**config.mk**
```make
export PLATFORM = asap7
export DESIGN_NAME = hebb_learner_array
export DESIGN_NICKNAME = d
export VERILOG_FILES = /design/src/rtl/hebb_learner_array.sv
export SDC_FILE = /design/constraint.sdc
export NUM_CORES = 1
export LEC_CHECK = 0
export BUFFER_PORTS_ARGS = -buffer_cell BUFx2_ASAP7_75t_R
export CAP_MARGIN = 10
export CORE_MARGIN = 1
export CORE_UTILIZATION = 31
export CORNER = BC
export CTS_BUF_LIST = BUFx8_ASAP7_75t_R
export CTS_CLUSTER_DIAMETER = 25
export DETAILED_ROUTE_END_ITERATION = 8
export HOLD_SLACK_MARGIN = 3.0
export SLEW_MARGIN = 20
export SYNTH_ARGS = -nofsm -noshare
export SYNTH_HDL_FRONTEND = slang
export SYNTH_SLANG_ARGS = --single-unit
```
**constraint.sdc**
```tcl
# times in ps, capacitances in fF
create_clock -name clk -period 470 [get_ports clk]
set_input_delay 70.5 -clock clk [delete_from_list [all_inputs] [get_ports clk]]
set_output_delay 70.5 -clock clk [all_outputs]
set_load 1 [all_outputs]
```
**src/rtl/hebb_learner_array.sv**
```systemverilog
// hebb_learner_array: sequential Hebbian / anti-Hebbian update engine for the
// fan-in weights of one neuron. Weights are sign-magnitude {sign, mag} and are
// nudged by +/-STEP one per cycle during a learning pass.
module hebb_learner_array #(
  parameter int N     = 8,
  parameter int MAG_W = 8,
  parameter int STEP  = 1,
  localparam int AW   = (N > 1) ? $clog2(N) : 1
) (
  input  logic             clk,
  input  logic             rst_n,
  input  logic             start,
  input  logic [N-1:0]     x,
  input  logic             x_in,
  input  logic             mode,
  input  logic             wr_en,
  input  logic [AW-1:0]    wr_addr,
  input  logic [MAG_W:0]   wr_data,
  input  logic [AW-1:0]    rd_addr,
  output logic [MAG_W:0]   rd_data,
  output logic             busy,
  output logic             done
);

  localparam logic [MAG_W:0] STEP_V   = (MAG_W+1)'(STEP);
  localparam logic [MAG_W:0] MAX_V    = {1'b0, {MAG_W{1'b1}}};
  localparam logic [AW:0]    N_V      = (AW+1)'(N);
  localparam logic [AW-1:0]  IDX_LAST = AW'(N - 1);

  typedef enum logic [1:0] {
    S_IDLE,
    S_UPDATE,
    S_DONE
  } state_t;

  state_t          state;
  logic [AW-1:0]   idx;
  logic [N-1:0]    x_q;
  logic            x_in_q;
  logic            mode_q;
  logic [MAG_W:0]  w [N];

  logic            dir_pos;
  logic            wr_ok;
  logic            rd_ok;
  logic [MAG_W:0]  wr_clean;

  // Move a sign-magnitude weight one STEP towards the requested direction.
  // Magnitudes are widened by one bit so the saturating add never wraps.
  function automatic logic [MAG_W:0] nudge(input logic [MAG_W:0] wv, input logic neg);
    logic [MAG_W:0] mag_e;
    logic [MAG_W:0] tmp;
    logic [MAG_W:0] res;
    mag_e = {1'b0, wv[MAG_W-1:0]};
    if ((wv[MAG_W] == neg) || (mag_e == '0)) begin
      tmp = mag_e + STEP_V;
      if (tmp > MAX_V) tmp = MAX_V;
      res = {neg, tmp[MAG_W-1:0]};
    end else if (mag_e > STEP_V) begin
      tmp = mag_e - STEP_V;
      res = {wv[MAG_W], tmp[MAG_W-1:0]};
    end else if (mag_e == STEP_V) begin
      res = '0;
    end else begin
      tmp = STEP_V - mag_e;
      res = {neg, tmp[MAG_W-1:0]};
    end
    return res;
  endfunction

  // Direction for the current weight, write sanitising and read mux.
  always_comb begin
    dir_pos  = (x_q[idx] == x_in_q) ^ mode_q;
    wr_ok    = ({1'b0, wr_addr} < N_V);
    rd_ok    = ({1'b0, rd_addr} < N_V);
    wr_clean = (wr_data[MAG_W-1:0] == '0) ? '0 : wr_data;
    rd_data  = rd_ok ? w[rd_addr] : '0;
  end

  // Pass controller and weight register file; host writes land before a
  // same-cycle start so the pass sees the freshly written value.
  always_ff @(posedge clk or negedge rst_n) begin
    if (!rst_n) begin
      state  <= S_IDLE;
      idx    <= '0;
      busy   <= 1'b0;
      done   <= 1'b0;
      x_q    <= '0;
      x_in_q <= 1'b0;
      mode_q <= 1'b0;
      w      <= '{default: '0};
    end else begin
      case (state)
        S_IDLE: begin
          done <= 1'b0;
          if (wr_en && wr_ok) w[wr_addr] <= wr_clean;
          if (start) begin
            x_q    <= x;
            x_in_q <= x_in;
            mode_q <= mode;
            idx    <= '0;
            busy   <= 1'b1;
            state  <= S_UPDATE;
          end
        end
        S_UPDATE: begin
          w[idx] <= nudge(w[idx], ~dir_pos);
          if (idx == IDX_LAST) begin
            busy  <= 1'b0;
            done  <= 1'b1;
            state <= S_DONE;
          end else begin
            idx <= idx + 1'b1;
          end
        end
        S_DONE: begin
          done  <= 1'b0;
          state <= S_IDLE;
        end
        default: state <= S_IDLE;
      endcase
    end
  end

endmodule
```
### After elaboration in Yosys (flattened, before gate mapping)

Index checks and enable logic that the tools add are counted.

| cells by class | value |
|---|---|
| add/subtract/negate cells | 4 |
| multipliers | 0 |
| divide/modulo/power cells | 0 |
| magnitude comparators | 8 |
| equality and inequality tests | 10 |
| shift-type cells | 0 |
| mux-type cells | 33 |
| bitwise operators | 5 |
| reductions and logical operators | 15 |

Operators with widths:

| cell | number |
|---|---|
| 72-bit bitwise mux | 2 |
| 72-bit one-hot mux with 2 select lines | 1 |
| 9-bit two-way mux | 11 |
| 72-bit two-way mux | 1 |
| 9-bit binary-select mux with 3-bit select | 2 |
| 9-bit demux with 3-bit select | 2 |
| 8-bit zero test | 2 |
| 4-bit >= comparator, second input constant | 3 |
| 3-bit NOT with 4-bit output | 3 |
| 8-bit by 1-bit adder with 9-bit output, second input constant | 1 |
| 9-bit by 8-bit greater-than comparator with 1-bit output, second input constant | 1 |
| 8-bit by 1-bit equality test with 1-bit output, second input constant | 1 |
| 8-bit by 1-bit greater-than comparator with 1-bit output, second input constant | 1 |
| 4-bit by 1-bit less-than comparator with 1-bit output, second input constant | 2 |
| 8-bit two-way mux | 1 |
| 2-bit inequality test, second input constant | 4 |
| 2-bit AND reduction | 4 |
| 1-bit by 8-bit subtractor with 8-bit output, first input constant | 1 |
| 8-bit by 1-bit subtractor with 8-bit output, second input constant | 1 |
| 3-bit two-way mux | 2 |
| 3-bit one-hot mux with 2 select lines | 1 |
| 3-bit AND reduction | 2 |
| 3-bit by 4-bit less-than comparator with 1-bit output, second input constant | 1 |
| 1-bit two-way mux | 4 |
| 16 further kinds | 21 |

| word-level totals | value |
|---|---|
| register bits after elaboration | 89 |
| bits in latches | 0 |
| memory bits (writable) | 0 |
| memory bits (read-only) | 0 |
| input bits | 29 |
| word-level logic and storage cells | 90 |
| memories | 0 |

### Logic depth before layout (Yosys ltp)

Gate-level depths: netlist of run 1.

| logic depth | value |
|---|---|
| depth after elaboration | 11 |
| depth in mapped cells | 13 |

### Least setup slack after synthesis of run 1

OpenSTA, ideal clock, no wires.

| timing path | value |
|---|---|
| path kind | reg-to-reg |
| from | reg idx[0] |
| to | reg w[1] (netlist name) |
| library setup time | 15.1 ps |
| arrival time | 295.3 ps |
| required time | 454.9 ps |
| slack | 159.6 ps |
| stages on the path, launching flop included | 13 |
| path buffers | 3 |
| period minus slack after synthesis | 310.4 ps |
| path through | DFFASRHQNx1 BUFx3 NAND2x1 OA211x2 OR3x1 AND4x1 AND5x2 INVx1 OR4x1 BUFx6f OA211x2 BUFx6f OAI21x1 |

| on the way | value |
|---|---|
| cells in the longest elaborated chain, start to end | 11 |
| elaborated cells on any way between the ends | 30 |

RTL lines:

| what | line | text |
|---|---|---|
| from (decl) | 37 | `logic [AW-1:0] idx;` |
| from (signal assigned) | 113 | `idx <= idx + 1'b1;` |
| 3-bit NOT with 4-bit output or 1-bit binary-select mux with 3-bit select (tied branches) | 107, 73 |  |
| 9-bit binary-select mux with 3-bit select or 1-bit two-way mux (tied branches) | 107, 73 |  |
| 9-bit two-way mux (not written as such) or 1-bit equality test (tied branches) | 107, 73 |  |
| 9-bit two-way mux (not written as such) or 1-bit XOR (tied branches) | 107, 73 |  |
| 8-bit by 1-bit adder with 9-bit output, or another cell as far along | 56 | `tmp = mag_e + STEP_V;` |
| 9-bit by 8-bit greater-than comparator with 1-bit output, or another cell as far along | 57 | `if (tmp > MAX_V) tmp = MAX_V;` |
| 8-bit two-way mux, or another cell as far along | 57 |  |
| 9-bit two-way mux | 55 | `if ((wv[MAG_W] == neg) \|\| (mag_e == '0)) begin` |
| 9-bit two-way mux | 93 | `case (state)` |
| 72-bit bitwise mux * | 107 | `w[idx] <= nudge(w[idx], ~dir_pos);` |
| 72-bit one-hot mux with 2 select lines * | 93 |  |
| to (signal, indexed assignment) | 96 | `if (wr_en && wr_ok) w[wr_addr] <= wr_clean;` |
| to (signal, indexed assignment) | 107 |  |
| to (decl) | 41 | `logic [MAG_W:0] w [N];` |

Every way passes the cells marked *; elsewhere a longest branch is shown, timed or not. The select of a mux whose other input is x is not followed.
A chain may end at the register's enable or synchronous reset.

### Worst setup path after layout of run 1

| timing path | value |
|---|---|
| from | reg idx[0] |
| to | reg w[28] (netlist name) |

Same word-level chain as after synthesis.

==> results.yml, run 1 <==
run_status:
  outcome: "finished clean"
critical_path:
  arrival_ps: 401
  required_ps: 498
  timing.rr.end: "w[28]"
  timing.rr.start: "idx[0]"
  endpoint: "w[28]"
  path_class: "flip-flop to flip-flop"
  cp-start-kind: "flip-flop"
  ff2ff_setup_slack_ps: 97
  path_max_fanout: 84
  worstRegToRegCells: 10
  end_kind: "flip-flop"
  worstSetupStartpoint: "idx[0]"
pwr:
  ir_drop_v: 0.00774
  p_leak_nw: 52.6
  pwr_density_cell_mw_per_mm2: 23900
grt:
  grt_usage_pct: 8.72
  grt_pass1_wl_mm: 4.07
  grt_max_degree: 90
  globalRouteOverflowTotal: 0
  grt_pass1_vias: 6743
floorplanning:
  die_y_um: 19.8
  io_pins: 40
  core_um2: 312
  dieArea_um2: 392
  rows: 65
  die_width_um: 19.8
  initial_utilization_pct: 31.5
clock_tree:
  cts_buffers: 9
  cts_tree: "done"
  htreeDepth: 3
  clkSinkCount: 89
  cts_setup_buffers: 0
  insertion_delay_ps: 43
  cts-root-buf: "BUFx8"
  cts_hold_buffers: 0
  ctsResizeCount: 0
  cts_buffer_depth: 2
  clk_pin_slew_ps: 16
final_layout:
  drive_above_1_share_pct: 24.2
  syn_to_final_growth_pct: 8.45
  nFillCells: 1543
  fin_cells: 990
  nNetsFinal: 886
  diodes: 0
logic_synthesis:
  ys.flop_type: "DFFASRHQNx1"
  netlist.area_leader.share_pct: 34.3
  synth_top_cell_by_area: "DFFASRHQNx1"
  yosys_warnings: 1
  synth.most_common_cell: "NAND2x1"
  synthArstFlopShare_pct: 100
  avgSynthCellArea_um2: 0.128
  ys_seq_elements: 89
  synth-xor-area-share_pct: 0.979
  synth_area_leaders: "DFFASRHQNx1, NAND2x1, OA211x2"
  seq_area_frac_synth_pct: 34.3
  synth_comb_area_leader: "compound AO/OA/AOI/OAI gates"
  syn_inst: 765
  synthDistinctLibCells: 41
  ys_top_cells_by_count: "NAND2x1, DFFASRHQNx1, INVx1"
  synth-simple-area-share_pct: 25.3
  synth_compound_area_share_pct: 30.7
  synth_fa_ha_area_share_pct: 0
  syn_area_um2: 98.3
sta:
  fmax_mhz: 2680
  fin_crit_ps: 373
  period_share_pct: 79.4
  slew_headroom_pct: 46.8
  rsz0062_at_grt: "no"
  setup_violations: 0
  whs_ps: 39.1
  clock_skew_ps: 4.29
  finalHoldViolations: 0
  tns_ps: 0
  maxSlewViolCount: 0
  worst_pin_slew_ps: 170
detailed_routing:
  drc: 0
  first_iter_violations: 245
  routedWlPerCell_um: 2.89
  vias: 7847
  firstDrtPassIters: 4
  antenna_left: 0
  viasPerCell: 7.93
  drt-total-wl_mm: 2.86
hold_path:
  min_path_type: "flip-flop to flip-flop"
run:
  drv_cap: 0
place:
  gp_congestion: 0.603
  dpl.cell_count: 976
  portBuffers: 39
  place_hpwl_mm: 1.94
## placed cells by master (no fill, tap or decap), types with 5 or more instances in the layout
cell | synthesis | layout
OR3x1 | 29 | 29
AND3x1 | 20 | 20
AND4x1 | 7 | 7
NOR2x1 | 72 | 72
AO21x1 | 60 | 60
OAI22x1 | 8 | 8
OA211x2 | 65 | 65
TIEHIx1 | 1 | 89
INVx1 | 84 | 85
BUFx8 | 0 | 9
NAND2x1 | 99 | 99
BUFx2 | 40 | 39
AOI21x1 | 6 | 6
OR2x2 | 5 | 5
OAI21x1 | 13 | 13
AND2x2 | 27 | 27
AOI22x1 | 12 | 12
OA21x2 | 29 | 29
AO221x1 | 48 | 48
OA22x2 | 6 | 6
DFFASRHQNx1 | 89 | 89
AO22x1 | 6 | 6
XNOR2x2 | 5 | 5
## power by group
group	switching [mW]	internal, mW
Combinational	0.947	0.739
Sequential	0.163	0.502
Clock	0.104	0.0908
Total	1.21	1.33
## critical path, stage by stage (launching register included)
cell and delay, ps:
DFFASRHQNx1 43, BUFx6f 39, NAND2x1 23, OA211x2 22, OR3x1 21, AND4x1 29
AND5x2 33, INVx1 11, OR4x1 47, OA211x2 56, OAI21x1 15
## how the worst min path moves through the flow
stage	from	end	slack, ps	cells after the start
floorplan	w[44]	w[44]	37	1
global placement	w[26]	w[26]	39	1
detailed placement	w[71]	w[71]	38	1
CTS	x[0]	x_q[0]	38	2
global route	x[0]	x_q[0]	38	2
finish	w[26]	w[26]	39	1
## registers in the layout (all words and copies together), names as in the netlist
name,count
done,1
w,72
state,2
mode_q,1
idx,3
x_in_q,1
x_q,8
busy,1
## area by class of cell
| class | instances | area, um^2 | area share, % |
|---|---|---|---|
| sequential | 89 | 33.7 | 31.6 |
| multi-input combinational | 537 | 56.0 | 52.5 |
| tap | 130 | 3.79 | 3.56 |
| clock buffer | 9 | 1.57 | 1.48 |
| timing repair buffer | 45 | 3.48 | 3.27 |
| inverter | 86 | 3.82 | 3.58 |
| clock inverter | 5 | 0.306 | 0.287 |
| tie | 89 | 3.89 | 3.65 |
## stage by stage
step	power, mW	cell area [um^2]	utilization, %	worst slack, ps
floorplan	2.18	102	-	160
global placement	2.33	105	33.6	105
detailed placement	2.34	105	33.6	102
CTS	2.53	107	34.2	100
global route	2.62	107	34.2	88.2
finish	2.55	107	34.2	96.9
## cells by family (layout without fill, tap and decap cells)
family	Yosys count	after routing
AOI/OAI and AO/OA	257	257
xor gates and xnor gates	6	6
and+or+nand+nor	274	274
other	1	89
buffers and inverters	138	145
DFF	89	89
## metal layers
layer,wire length (um),GRT usage [%]
M5,69,1.99
M6,0,0
M7,0,0
M2,1010,19.5
M3,1470,18.9
M4,306,1.64
Power figures use the tool's default switching activity.
==> run 2: changes to the inputs <==
Clock period 470 ps to 360 ps, I/O delays scaled along.
==> run 2 against run 1 <==
Net effect:
- the flow now finishes with violations (setup timing)
- count of clock-buffer cells in the layout stayed put
- final area is 2.1% higher
- setup slack worse by 100 ps
- combinational power is 35% higher
- largest power group unchanged
- sequential share of layout area is 0.66 points lower
- critical path type unchanged
- global-route usage is 0.052 points lower
- largest cell class unchanged
- die area stayed put
==> results.yml, run 2 (synthesis gave the netlist of run 1 again) <==
grt:
  globalRouteOverflowTotal: 0
  grt_usage_pct: 8.67
  grt_pass1_vias: 6789
  grt_max_degree: 90
  grt_pass1_wl_mm: 4.07
run:
  drv_cap: 0
place:
  place_hpwl_mm: 1.93
  portBuffers: 39
  dp_slack_ps: 28.2
  gp_congestion: 0.595
  place_area_um2: 106
  dpl.cell_count: 986
critical_path:
  crit_top_cell: "OA211x2"
  path_class: "flip-flop to flip-flop"
  arrival_ps: 394
  required_ps: 388
  end_kind: "flip-flop"
  max_stage_delay_ps: 51
  slowest_stage: "DFFASRHQNx1"
  path_max_fanout: 42
  crit_chain: "BUFx24, NAND2x1, OA211x2, OR3x1, AND4x1, AND5x2, INVx1, OR4x1, OA211x2, OAI21x1"
  cp-start-kind: "flip-flop"
floorplanning:
  initial_utilization_pct: 31.5
  rows: 65
  io_pins: 40
  die_y_um: 19.8
  core_um2: 312
  dieArea_um2: 392
  die_width_um: 19.8
detailed_routing:
  wl_m2_mm: 1.07
  first_iter_violations: 270
  drc: 0
  routedWlPerCell_um: 2.85
  drt-total-wl_mm: 2.86
  vias: 8163
  firstDrtPassIters: 4
  wl_m4_um: 316
  route.top_layer_used: "M5"
  antenna_left: 0
  wl_m3_mm: 1.41
  viasPerCell: 8.13
run_status:
  failed_checks: "setup timing"
  outcome: "finished with violations"
sta:
  clock_skew_ps: 4.02
  fin_crit_ps: 366
  setup_slack_ps: -6.20
  slew_headroom_pct: 48.2
  tns_ps: -64.2
  finalHoldViolations: 0
  maxSlewViolCount: 0
  fmax_mhz: 2730
  period_share_pct: 102
  setup_violations: 20
  worst_pin_slew_ps: 166
final_layout:
  largest_reg_flops: 72
  drive_above_1_share_pct: 26.2
  layout_common_cells: "NAND2x1, DFFASRHQNx1, TIEHIx1"
  regMostFlops: "w"
  final_area_um2: 109
  reg_top3: "w: 72 flops, x_q: 8 flops, idx: 3 flops"
  fin_cells: 1004
  nNetsFinal: 898
  diodes: 0
  syn_to_final_growth_pct: 10.8
  final_common_cell: "NAND2x1"
clock_tree:
  insertion_delay_ps: 44
  htreeDepth: 3
  cts-root-buf: "BUFx8"
  clk_pin_slew_ps: 17
  cts_buffers: 9
  cts_buffer_depth: 2
  clkSinkCount: 89
  cts_tree: "done"
pwr:
  p_leak_nw: 55.1
  ir_drop_v: 0.00855
  pwr_density_cell_mw_per_mm2: 31400
hold_path:
  min_path_type: "input port to flip-flop"
## run 2: cell types whose count changed in the layout (fill, tap and decap cells not counted)
cell,change
BUFx24,+1
NAND2x1,-5
OR3x1,-1
INVx4,+1
INVx2,-2
BUFx3,+10
INVx5,+4
NAND2x2,+5
BUFx16f,+1
OR3x2,+1
INVx1,-1
## run 2: metrics by stage
stage	power, mW	hold slack, ps	util [%]
final	3.42	20.9	34.9
after global routing	3.51	19.8	34.9
after CTS	3.35	21.0	34.7
after detailed placement	3.07	38.7	34.0
after global placement	3.06	38.8	34.0
after floorplan	2.84	37.1	-
## run 2: critical path: cells and delay by family (launching register included)
family                 cells  cell delay (ps)
AOI/OAI and AO/OA          3               80
and+or+nand+nor            5              137
buffers and inverters      2               37
DFF                        1               51
## run 2: cell type report
class | instances | area [um^2]
flip-flops and latches | 89 | 33.7
multi-input cells | 537 | 56.3
tie cells | 89 | 3.89
clock buffers | 9 | 1.57
inverters | 86 | 3.82
fillers | 1505 | 203
clock inverters | 7 | 0.642
repair buffers | 57 | 5.12
well taps | 130 | 3.79
## run 2: final timing paths
path,startpoint,to,slack (ps),cells past startpoint
worst min register to register,w[26],w[26],39,1
worst max register to register,idx[0],w[10],-6,10
worst min-delay path,x[7],x_q[7],21,2
max in group asynchronous,rst_n,w[0],280,2
min in group asynchronous,rst_n,done,26,2
worst max-delay path,idx[0],w[10],-6,10
## run 2: timing repair
action	in CTS	in global routing
setup buffers	0	1
resized for setup	0	6
hold buffers	0	0
hold endpoints to repair	0	0
setup endpoints to repair	0	15
## run 2: routing by layer
metal,global-route usage (%),up-vias
M5,1.97,0
M4,1.59,68
M2,20.6,4606
M7,0,-
M3,17.8,663
M6,0,0
M1,-,2826
## run 2: report_power, final
group          leakage, nW  switching (mW)  total [mW]  internal, mW
Sequential            10.5           0.202       0.858         0.655
Clock                 1.86           0.156       0.283         0.127
Combinational         42.7            1.27        2.28          1.01
Total                 55.1            1.63        3.42          1.79
==> run 3: changes to the inputs <==
Settings changed: BUFFER_PORTS_ARGS -buffer_cell BUFx2_ASAP7_75t_R to -buffer_cell BUFx3_ASAP7_75t_R.
==> run 3 against run 2 <==
Net effect:
- the flow now finishes without violations
- clock power decreased by 6%
- register-to-register slack gained 30 ps
- largest power group unchanged
- critical path depth did not move
- final cell count is 0.30% higher
- global-route usage rose by 0.21 points
- hold slack got worse by 4.4 ps
- clock skew fell by 0.57 ps
- count of clock-buffer cells in the layout grew 1
==> results.yml, run 3 (synthesis gave the netlist of run 1 again) <==
run_status:
  outcome: "finished clean"
final_layout:
  layout_common_cells: "NAND2x1, DFFASRHQNx1, TIEHIx1"
  drive_above_1_share_pct: 25.7
  reg_top3: "w: 72 flops, x_q: 8 flops, idx: 3 flops"
  final_common_cell: "NAND2x1"
  regMostFlops: "w"
  nFillCells: 1491
  nNetsFinal: 903
  largest_reg_flops: 72
  diodes: 0
  fin_cells: 1007
  syn_to_final_growth_pct: 11.4
  final_core_util_pct: 35.1
critical_path:
  crit_chain: "BUFx3, INVx4, NAND2x1, AO33x2, OR3x2, AO21x1, AO21x1, AND4x1, OR4x2, AO221x1"
  required_ps: 397
  path_max_fanout: 8
  end_kind: "flip-flop"
  arrival_ps: 373
  worstRegToRegCells: 10
  crit_top_cell: "AO21x1"
  cp.depth: 10
  path_class: "flip-flop to flip-flop"
  worst_path_dominant_cell_family: "compound AO/OA/AOI/OAI gates"
  slowest_stage: "DFFASRHQNx1"
  max_stage_delay_ps: 67
  crit_buf_inv: 2
  cp-start-kind: "flip-flop"
sta:
  maxSlewViolCount: 0
  setup_slack_ps: 24.1
  slew_headroom_pct: 54.1
  clock_skew_ps: 3.45
  setup_violations: 0
  finalHoldViolations: 0
  period_share_pct: 93.3
  rsz0062_at_grt: "no"
  fin_crit_ps: 336
  tns_ps: 0
  fmax_mhz: 2980
  worst_pin_slew_ps: 147
clock_tree:
  clkSinkCount: 89
  clk_pin_slew_ps: 14
  cts_buffer_depth: 2
  cts-root-buf: "BUFx8"
  htreeDepth: 3
  cts_setup_buffers: 0
  insertion_delay_ps: 43
  cts_buffers: 9
  cts_hold_buffers: 0
  ctsResizeCount: 0
  cts_tree: "done"
grt:
  grt_pass1_vias: 7001
  grt_busiest_layer: "M2"
  grt_usage_pct: 8.88
  grt_util_m4_pct: 1.50
  grt_max_degree: 49
  use_m3_pct: 18.4
  grtUsagem2_pct: 21.0
  globalRouteOverflowTotal: 0
  grt_pass1_wl_mm: 4.19
floorplanning:
  io_pins: 40
  rows: 65
  die_y_um: 19.8
  dieArea_um2: 392
  die_width_um: 19.8
  core_um2: 312
  initial_utilization_pct: 31.5
detailed_routing:
  routedWlPerCell_um: 2.86
  firstDrtPassIters: 4
  wl_m4_um: 325
  vias: 8165
  wl_m3_mm: 1.43
  viasPerCell: 8.11
  first_iter_violations: 269
  drc: 0
  antenna_left: 0
  wl_m2_mm: 1.04
  drt-total-wl_mm: 2.88
pwr:
  pwr-share-seq_pct: 25.4
  switching_share_pct: 47.4
  power_frac_clock_pct: 7.8
  pwr_density_cell_mw_per_mm2: 31100
  ir_drop_v: 0.00865
  power.switching_mw: 1.62
  p_leak_nw: 55.8
  cell_internal_pwr_mw: 1.79
  power_mw: 3.41
  combPwrFrac_pct: 66.8
place:
  dp_slack_ps: 30.5
  gp_congestion: 0.602
  dpl.cell_count: 993
  place_hpwl_mm: 2.03
  portBuffers: 39
hold_path:
  min_path_type: "input port to asynchronous set/reset pin"
run:
  drv_cap: 0
==> run 3: cell types whose count changed in the layout (fill, tap and decap cells not counted), moves of 4 or more <==
cell	change
BUFx2	-39
NAND2x1	+5
BUFx6f	+4
INVx5	-4
NAND2x2	-5
BUFx3	+40
==> run 3: area by class of cell <==
| cell class | count | area, um^2 | share of cell area (%) |
|---|---|---|---|
| Clock buffer | 10 | 1.75 | 1.60 |
| Multi-Input combinational cell | 537 | 56.0 | 51.1 |
| Sequential cell | 89 | 33.7 | 30.8 |
| Timing Repair Buffer | 62 | 6.24 | 5.70 |
| Clock inverter | 4 | 0.262 | 0.240 |
| Inverter | 86 | 3.82 | 3.49 |
| Tap cell | 130 | 3.79 | 3.46 |
| Tie cell | 89 | 3.89 | 3.56 |
==> run 3: worst paths after layout <==
| kind | slack, ps | from | end |
|---|---|---|---|
| max | 24 | idx[0] | w[20] |
| min | 17 | rst_n | done |
| max reg2reg | 24 | idx[0] | w[20] |
| min reg2reg | 40 | w[44] | w[44] |
| max in group asynchronous | 279 | rst_n | w[8] |
| min in group clk | 22 | x[5] | x_q[5] |
==> run 3: layer usage <==
| layer | part of all wire (%) | up-vias |
|---|---|---|
| M7 | 0 | - |
| M3 | 50 | 622 |
| M6 | 0 | 0 |
| M2 | 36 | 4642 |
| M5 | 2.7 | 0 |
| M4 | 11 | 67 |
| M1 | - | 2834 |
==> run 3: through the flow <==
stage          area (um^2)  hold slack (ps)
3_3_place_gp           107             38.7
4_1_cts                109             15.2
3_5_place_dp           107             39.0
6_report               109             16.5
5_1_grt                109             18.7
2_1_floorplan          102             37.1
==> run 3: worst register-to-register path, stage delays in order, from the launching register on <==
cell and delay (ps):
DFFASRHQNx1 67, BUFx3 29, INVx4 13, NAND2x1 7, AO33x2 33, OR3x2 32, AO21x1 27, AO21x1 29
AND4x1 22, OR4x2 40, AO221x1 29
==> run 3: power by group through the flow <==
stage                     combinational (mW)  sequential [mW]  clock [mW]
after detailed placement                2.24            0.870           0
after global routing                    2.35            0.876       0.276
after global placement                  2.23            0.872           0
after CTS                               2.25            0.863       0.266
final                                   2.27            0.865       0.265
after floorplan                         2.01            0.836           0
